`src/rtl/calc_sequencer.sv`:
```
// calc_sequencer
//   Sequences a shared ALU from decoded keypad presses. Two decimal operands
//   and an operator are accumulated. One start/done transaction is issued to
//   the ALU, and the result is then held for display.
//
// Ports
//   clk, reset          : clock, asynchronous active-high reset
//   key_valid, key      : one-cycle key strobe and key code
//                         (0-9 digit, A add, B sub, C mul, D div, E equals, F clear)
//   alu_start           : one-cycle request to the ALU (high in EXEC)
//   alu_op, alu_a, alu_b: registered operator/operands, stable through EXEC and WAIT
//   alu_done, alu_result, alu_err : ALU completion strobe with result and error
//   disp_value          : registered display value (a, b or result, zero-extended)
//   busy                : high in EXEC and WAIT
//   err                 : sticky error, cleared on next entry
//   state               : current state encoding (ENTER_A=0 .. SHOW=4)
//
// Handshake: alu_start is a single-cycle request. alu_done is a single-cycle
// response that is only honoured while in WAIT. A done strobe at any other
// time, including after an abort or a timeout, is dropped.
module calc_sequencer #(
  parameter int WIDTH      = 8,
  parameter int MAX_DIGITS = 2,
  parameter int TIMEOUT    = 1024
) (
  input  logic                 clk,
  input  logic                 reset,
  input  logic                 key_valid,
  input  logic [3:0]           key,
  output logic                 alu_start,
  output logic [1:0]           alu_op,
  output logic [WIDTH-1:0]     alu_a,
  output logic [WIDTH-1:0]     alu_b,
  input  logic                 alu_done,
  input  logic [2*WIDTH-1:0]   alu_result,
  input  logic                 alu_err,
  output logic [2*WIDTH-1:0]   disp_value,
  output logic                 busy,
  output logic                 err,
  output logic [2:0]           state
);

  typedef enum logic [2:0] {
    ST_ENTER_A = 3'd0,
    ST_ENTER_B = 3'd1,
    ST_EXEC    = 3'd2,
    ST_WAIT    = 3'd3,
    ST_SHOW    = 3'd4
  } state_t;

  localparam int CW = $clog2(MAX_DIGITS + 1);
  localparam int TW = (TIMEOUT > 1) ? $clog2(TIMEOUT) : 1;
  localparam logic [CW-1:0]    MAX_CNT  = CW'(MAX_DIGITS);
  localparam logic [TW-1:0]    TMO_LAST = TW'(TIMEOUT - 1);
  localparam logic [WIDTH-1:0] TEN      = WIDTH'(10);

  state_t               state_q, state_d;
  logic [WIDTH-1:0]     a_q, a_d;
  logic [WIDTH-1:0]     b_q, b_d;
  logic [CW-1:0]        cnt_a_q, cnt_a_d;
  logic [CW-1:0]        cnt_b_q, cnt_b_d;
  logic [1:0]           op_q, op_d;
  logic [2*WIDTH-1:0]   result_q, result_d;
  logic                 err_q, err_d;
  logic [TW-1:0]        timer_q, timer_d;
  logic [2*WIDTH-1:0]   disp_q, disp_d;

  // Key decode
  logic             is_digit, is_op, is_eq, is_clr;
  logic [WIDTH-1:0] digit_val;
  logic [1:0]       key_op;

  assign is_digit  = key_valid && (key <= 4'd9);
  assign is_op     = key_valid && (key >= 4'd10) && (key <= 4'd13);
  assign is_eq     = key_valid && (key == 4'd14);
  assign is_clr    = key_valid && (key == 4'd15);
  assign digit_val = WIDTH'(key);
  // A..D map to 00..11 by offsetting from key code 10
  assign key_op    = 2'(key - 4'd10);

  always_comb begin
    state_d  = state_q;
    a_d      = a_q;
    b_d      = b_q;
    cnt_a_d  = cnt_a_q;
    cnt_b_d  = cnt_b_q;
    op_d     = op_q;
    result_d = result_q;
    err_d    = err_q;
    timer_d  = timer_q;

    unique case (state_q)
      ST_ENTER_A: begin
        if (is_digit) begin
          if (cnt_a_q < MAX_CNT) begin
            a_d     = a_q * TEN + digit_val;
            cnt_a_d = cnt_a_q + CW'(1);
          end
        end else if (is_op) begin
          op_d    = key_op;
          state_d = ST_ENTER_B;
        end else if (is_clr) begin
          a_d     = '0;
          b_d     = '0;
          cnt_a_d = '0;
          cnt_b_d = '0;
          err_d   = 1'b0;
        end
      end

      ST_ENTER_B: begin
        if (is_digit) begin
          if (cnt_b_q < MAX_CNT) begin
            b_d     = b_q * TEN + digit_val;
            cnt_b_d = cnt_b_q + CW'(1);
          end
        end else if (is_op) begin
          op_d = key_op;
        end else if (is_eq) begin
          if (cnt_b_q != '0) state_d = ST_EXEC;
        end else if (is_clr) begin
          a_d     = '0;
          b_d     = '0;
          cnt_a_d = '0;
          cnt_b_d = '0;
          err_d   = 1'b0;
          state_d = ST_ENTER_A;
        end
      end

      ST_EXEC: begin
        timer_d = '0;
        state_d = ST_WAIT;
      end

      ST_WAIT: begin
        // Abort has priority over a coincident completion
        if (is_clr) begin
          a_d     = '0;
          b_d     = '0;
          cnt_a_d = '0;
          cnt_b_d = '0;
          err_d   = 1'b0;
          state_d = ST_ENTER_A;
        end else if (alu_done) begin
          result_d = alu_result;
          err_d    = alu_err;
          state_d  = ST_SHOW;
        end else if (timer_q == TMO_LAST) begin
          result_d = '0;
          err_d    = 1'b1;
          state_d  = ST_SHOW;
        end else begin
          timer_d = timer_q + TW'(1);
        end
      end

      ST_SHOW: begin
        if (is_digit) begin
          a_d     = digit_val;
          cnt_a_d = CW'(1);
          b_d     = '0;
          cnt_b_d = '0;
          err_d   = 1'b0;
          state_d = ST_ENTER_A;
        end else if (is_op) begin
          // Chain only a clean result that fits back into an operand
          if (!err_q && (result_q[2*WIDTH-1:WIDTH] == '0)) begin
            a_d     = result_q[WIDTH-1:0];
            cnt_a_d = MAX_CNT;
            b_d     = '0;
            cnt_b_d = '0;
            op_d    = key_op;
            state_d = ST_ENTER_B;
          end
        end else if (is_clr) begin
          a_d     = '0;
          b_d     = '0;
          cnt_a_d = '0;
          cnt_b_d = '0;
          err_d   = 1'b0;
          state_d = ST_ENTER_A;
        end
      end

      default: state_d = ST_ENTER_A;
    endcase

    // Display follows the next state so it lands one cycle after the event
    unique case (state_d)
      ST_ENTER_A: disp_d = {{WIDTH{1'b0}}, a_d};
      ST_SHOW:    disp_d = result_d;
      default:    disp_d = {{WIDTH{1'b0}}, b_d};
    endcase
  end

  always_ff @(posedge clk or posedge reset) begin
    if (reset) begin
      state_q  <= ST_ENTER_A;
      a_q      <= '0;
      b_q      <= '0;
      cnt_a_q  <= '0;
      cnt_b_q  <= '0;
      op_q     <= 2'b00;
      result_q <= '0;
      err_q    <= 1'b0;
      timer_q  <= '0;
      disp_q   <= '0;
    end else begin
      state_q  <= state_d;
      a_q      <= a_d;
      b_q      <= b_d;
      cnt_a_q  <= cnt_a_d;
      cnt_b_q  <= cnt_b_d;
      op_q     <= op_d;
      result_q <= result_d;
      err_q    <= err_d;
      timer_q  <= timer_d;
      disp_q   <= disp_d;
    end
  end

  assign alu_start  = (state_q == ST_EXEC);
  assign busy       = (state_q == ST_EXEC) || (state_q == ST_WAIT);
  assign alu_op     = op_q;
  assign alu_a      = a_q;
  assign alu_b      = b_q;
  assign disp_value = disp_q;
  assign err        = err_q;
  assign state      = state_q;

endmodule

```
`config.mk`:
```
export PLATFORM = ihp-sg13g2
export DESIGN_NAME = calc_sequencer
export DESIGN_NICKNAME = d
export VERILOG_FILES = /design/src/rtl/calc_sequencer.sv
export SDC_FILE = /design/constraint.sdc
export NUM_CORES = 1
export LEC_CHECK = 0
export BUFFER_PORTS_ARGS = -buffer_cell sg13g2_buf_4
export CORE_UTILIZATION = 40
export DETAILED_ROUTE_END_ITERATION = 8
export SYNTH_ARGS = -nofsm -noshare
export SYNTH_HDL_FRONTEND = slang
export SYNTH_SLANG_ARGS = --single-unit
```
`constraint.sdc`:
```
create_clock -name clk -period 2.5 [get_ports clk]
set_input_delay 0.375 -clock clk [delete_from_list [all_inputs] [get_ports clk]]
set_output_delay 0.375 -clock clk [all_outputs]
set_load 0.02 [all_outputs]
```
## Yosys cells after proc, flatten, opt, wreduce, memory -nomap -nowiden

Cells that the tools add are included.

| storage, ports and cells | value |
|---|---|
| bits in read-only memories | 0 |
| bits of input ports | 25 |
| latch bits | 0 |
| RAM bits | 0 |
| word-level logic and storage cells | 156 |
| memories kept | 0 |
| output and inout bits | 40 |
| register bits after elaboration | 68 |

| operators by class | value |
|---|---|
| add/subtract/negate cells | 6 |
| bitwise gates (word level) | 0 |
| $mul | 2 |
| order comparisons | 5 |
| equal/unequal tests | 28 |
| mux-type cells | 84 |
| reduce and logical (&&, ||, !) cells | 21 |
| divide/modulo/power cells | 0 |
| shift-type cells | 0 |

Operator list:

| cell | number |
|---|---|
| 8-bit two-way mux | 20 |
| 16-bit two-way mux | 4 |
| 8-bit one-hot mux with 4 select lines | 2 |
| 2-bit two-way mux | 25 |
| 3-bit two-way mux | 13 |
| 16-bit one-hot mux with 2 select lines | 1 |
| 10-bit two-way mux | 3 |
| 2-bit != test (second input constant) | 12 |
| 10-bit one-hot mux with 2 select lines | 1 |
| 8-bit by 4-bit adder with 8-bit output | 2 |
| 8-bit by 3-bit multiplier with 7-bit output (second input constant) | 2 |
| 2-bit one-hot mux with 4 select lines | 2 |
| 3-bit != test (second input constant) | 5 |
| 3-bit one-hot mux with 5 select lines | 1 |
| 7-bit AND reduction | 2 |
| 6-bit AND reduction | 2 |
| 10-bit by 1-bit adder with 10-bit output (second input constant) | 1 |
| 10-bit equality test (second input constant) | 1 |
| 1-bit two-way mux | 10 |
| 4-bit equality test (second input constant) | 2 |
| 4-bit <= comparator (second input constant) | 2 |
| 8-bit zero test | 1 |
| 4-bit != test (second input constant) | 2 |
| 3-bit by 2-bit equality test with 1-bit output (second input constant) | 2 |
| other kinds (17) | 28 |

## Depth between registers and ports, before layout

| depth | value |
|---|---|
| depth in word-level cells | 9 |
| mapped depth | 12 |
| mapped depth without buffers | 8 |

## Worst setup path after synthesis

No wires, ideal clock.

| timing | value |
|---|---|
| path type | input port to flip-flop |
| from | input key_valid |
| to | register disp_q[5] (netlist: disp_value[5]) |
| arrival time | 1.493 ns |
| library setup time | 0.125 ns |
| path slack | 0.882 ns |
| cell stages on the path | 9 |
| data required time | 2.375 ns |
| buffers on the path | 2 |
| cell sequence | buf_8 and4_1 buf_8 nand3_1 a221oi_1 a21oi_1 or4_1 a221oi_1 o21ai_1 |

| between the ends | value |
|---|---|
| elaborated cells on any way between the ends | 38 |
| classes of those cells | 1 x eq/ne; 31 x mux; 6 x reduce/logical |

RTL lines:

| element | RTL line | text |
|---|---|---|
| from (decl) | 28 | `input logic key_valid,` |
| 1-bit logical AND | 76 | `assign is_clr = key_valid && (key == 4'd15);` |
| 8-bit two-way mux | -- |  |
| 8-bit two-way mux | 119 | `end else if (is_eq) begin` |
| 8-bit two-way mux | 117 | `end else if (is_op) begin` |
| 8-bit two-way mux | 112 | `if (is_digit) begin` |
| 8-bit one-hot mux with 4 select lines * | 92 | `unique case (state_q)` |
| via a_d[5] | 58 | `logic [WIDTH-1:0] a_q, a_d;` |
| 16-bit one-hot mux with 2 select lines * | 190 | `unique case (state_d)` |
| via disp_d[5] | 66 | `logic [2*WIDTH-1:0] disp_q, disp_d;` |
| to (signal assigned) | 219 | `disp_q <= disp_d;` |
| to (decl) | 66 |  |

The timed path passes the listed nets; every way through them passes the cells marked *.
A chain may end at the register's enable or synchronous reset.

## Worst setup path in the final report

| timing | value |
|---|---|
| from | register state_q[0] (netlist: state[0]) |
| to | register disp_q[3] (netlist: disp_value[3]) |

| between the ends | value |
|---|---|
| elaborated cells on any way between the ends | 25 |
| classes of those cells | 5 x eq/ne; 18 x mux; 2 x reduce/logical |

RTL lines:

| element | RTL line | text |
|---|---|---|
| from (decl) | 57 | `state_t state_q, state_d;` |
| from (signal assigned) | 210 | `state_q <= state_d;` |
| 3-bit equality test (tied with other cells) | 92 |  |
| 8-bit one-hot mux with 4 select lines * | 92 |  |
| via b_d[3] | 59 | `logic [WIDTH-1:0] b_q, b_d;` |
| 16-bit one-hot mux with 2 select lines * | 190 |  |
| via disp_d[3] | 66 |  |

Marks and branches as above.

==> impl_metrics.yaml <==
outcome:
  outcome: "complete, but fails checks"
  violations: "max-fanout violations"
floorplanning:
  start_util_pct: 40.7
  tap_cells: 0
  die_y_um: 177
  coreArea_um2: 19800
  die_area_um2: 31300
  io_pins: 65
  row_count: 37
  floorplan.die.width_um: 177
timing:
  min_period_ps: 1890
  post-route-period-util_pct: 75.7
  drv_slew: 0
  maxSlewHeadroom_pct: 82.8
  rsz0062_at_grt: "false"
  final_hold_viol_count: 0
  setup_viol: 0
  tns_ps: 0
  max_clock_freq_mhz: 529
  finalClockSkew_ps: 6.22
  tightest_slew_ps: 432
  drv_fanout: 1
global_route:
  grt_pass1_wl_um: 29000
  grt_use_total_pct: 8.03
  grt_max_degree: 17
  grt_pass1_vias: 4336
  grt.overflow.total: 0
  antenna_found_initial: 0
power_and_ir_drop:
  powerDensity_nw_per_um2: 590
  power_mw: 5.68
  switchingPower_mw: 1.81
  clkPwrFrac_pct: 23.9
  pwr-share-seq_pct: 40.3
  switching_share_pct: 31.9
  ir_drop_mv: 8.20
  internal-power_mw: 3.87
  p_comb_share_pct: 35.7
  p_leak_nw: 697
synthesis:
  syn_area_um2: 8050
  syn-num-nets: 584
  syn_inst: 559
  yosys-top-cells-count: "dfrbpq_1, o21ai_1, inv_1, nand2_1, nor2_1"
  ys_types: 34
  syn_area_per_cell_um2: 14.4
  yosys.area.top_type_share_pct: 41.4
  synthTopCellsByArea: "dfrbpq_1, o21ai_1, a22oi_1, nand2_1, a221oi_1"
  ys_warn_count: 1
  yosysSeqAreaShare_pct: 41.4
  synth-seq-cells: 68
  ys.flop_type: "dfrbpq_1"
  yosys.area.top_type: "dfrbpq_1"
routing:
  wirelength_um: 18300
  drt-vias-per-instance: 6.75
  drt_pass1_iterations: 4
  avgRoutedWirePerCell_um: 28.1
  detail-route-antenna-nets: 0
  vias: 4409
  top_layer: "Metal4"
  dr_wl_metal3_um: 7800
  metal2_length_um: 9670
  drt_iter0_drc: 340
  drcViolationCount: 0
  wl_metal4_um: 875
place:
  portBuffers: 64
  place_hpwl_um: 14600
  gp_congestion: 0.492
critical_path:
  r2r_start: "state[0]"
  startpoint_type: "register"
  critPathRequiredTime_ps: 2680
  r2r_setup_slack_ps: 610
  ff2ff_path_depth: 9
  crit_path_max_fanout: 7
  crit_type: "register to register"
  worst_ep_arrival_time_ps: 2070
  cp-end-kind: "register"
  rr_endpoint: "disp_value[3]"
clock_tree:
  cts.sinks: 68
  cts_buffer_depth: 2
  path_clk_slew_ps: 30
  postCtsSetupRepairBufs: 0
  cts_root_buffer: "buf_8"
  cts_tree: "built"
  clock_latency_ps: 290
  cts_hold_buf: 0
  htree_levels: 4
  post_cts_resized: 0
  cts_made_buffers: 17
finish:
  drive_gt1_share_pct: 13.5
  syn_to_final_growth_pct: 19.7
  antenna_cells: 0
  fin_nets: 668
min_path:
  min_path_cells: 2
  hp-start: "key[1]"
  holdPathEnd: "alu_op[1]"
  hp-class: "primary input to register"
flow_run:
  drv_cap: 0
-- metrics by stage --
stage               utilization, %  cells  worst slack, ps  hold WS [ps]  area [µm²]
floorplan                        -    559              729           272        8050
finish                        48.6    653              608           269        9630
global route                  48.6    653              427           259        9630
global placement              44.5    624              438           286        8820
CTS                           48.6    653              602           260        9630
detailed placement            44.5    624              390           291        8820
-- layout by cell type (no fill, tap or decap), types with 15 or more instances in the layout --
cell      instances
buf_1            47
nand2_1          46
buf_4            64
nand2b_1         26
a221oi_1         19
dfrbpq_1         68
nor2_1           37
a21oi_1          24
nand4_1          15
a22oi_1          33
nand3_1          15
and2_1           22
o21ai_1          68
inv_1            61
buf_16           16
-- routing by layer --
metal | global-route usage [%] | up-vias
Metal1 | - | 2159
Metal2 | 21.2 | 2083
Metal3 | 11.9 | 167
Metal4 | 0 | 0
Metal5 | 0 | -
-- worst max-delay path by stage --
stage	startpoint	endpoint	slack (ps)	cells past startpoint
4_1_cts	state[0]	disp_value[6]	600	9
5_1_grt	state[0]	disp_value[6]	430	9
3_5_place_dp	key_valid	disp_value[5]	390	10
2_1_floorplan	reset	alu_a[0]	730	1
3_3_place_gp	key_valid	disp_value[4]	440	9
6_report	state[0]	disp_value[3]	610	9
-- flip-flops by register name, indices dropped and copies added, names as in the netlist --
name / flops
state: 3
cnt_b_q: 2
alu_b: 8
timer_q: 10
cnt_a_q: 2
disp_value: 16
alu_a: 8
alu_op: 2
result_q: 16
err: 1
-- worst max-delay path, stage by stage (launching register included) --
cell      delay, ps
dfrbpq_1        260
buf_1           170
nor2b_2         210
nand3_1         150
a21o_1          150
a221oi_1        310
buf_1           210
o21ai_1         110
a221oi_1        170
inv_1            50
-- power by group through the flow --
| stage | clock network, mW | registers, mW | logic, mW |
|---|---|---|---|
| 3_5_place_dp | 0 | 2.30 | 1.99 |
| 4_1_cts | 1.37 | 2.29 | 2.02 |
| 3_3_place_gp | 0 | 2.30 | 1.97 |
| 5_1_grt | 1.41 | 2.33 | 2.24 |
| 2_1_floorplan | 0 | 2.30 | 1.34 |
| 6_report | 1.36 | 2.29 | 2.03 |
-- cells by family (layout without fill, tap and decap cells) --
| family | count (synthesis) | after routing | synth area share (%) |
|---|---|---|---|
| AO/OA/AOI/OAI | 154 | 154 | 19.8 |
| flip-flops | 68 | 68 | 41.4 |
| buffers and inverters | 96 | 190 | 9.67 |
| XOR/XNOR | 27 | 27 | 4.87 |
| AND/OR/NAND/NOR | 211 | 211 | 23.6 |
| multiplexers | 3 | 3 | 0.676 |
-- final cells by class --
cell class                      instances  area [µm²]
Inverter                               49         267
Timing Repair Buffer                  112        1280
Sequential cell                        68        3330
Multi-Input combinational cell        395        3940
Clock buffer                           17         749
Fill cell                            1167       10200
Clock inverter                         12        65.3
No activity file was read; power rests on OpenSTA's default activity.
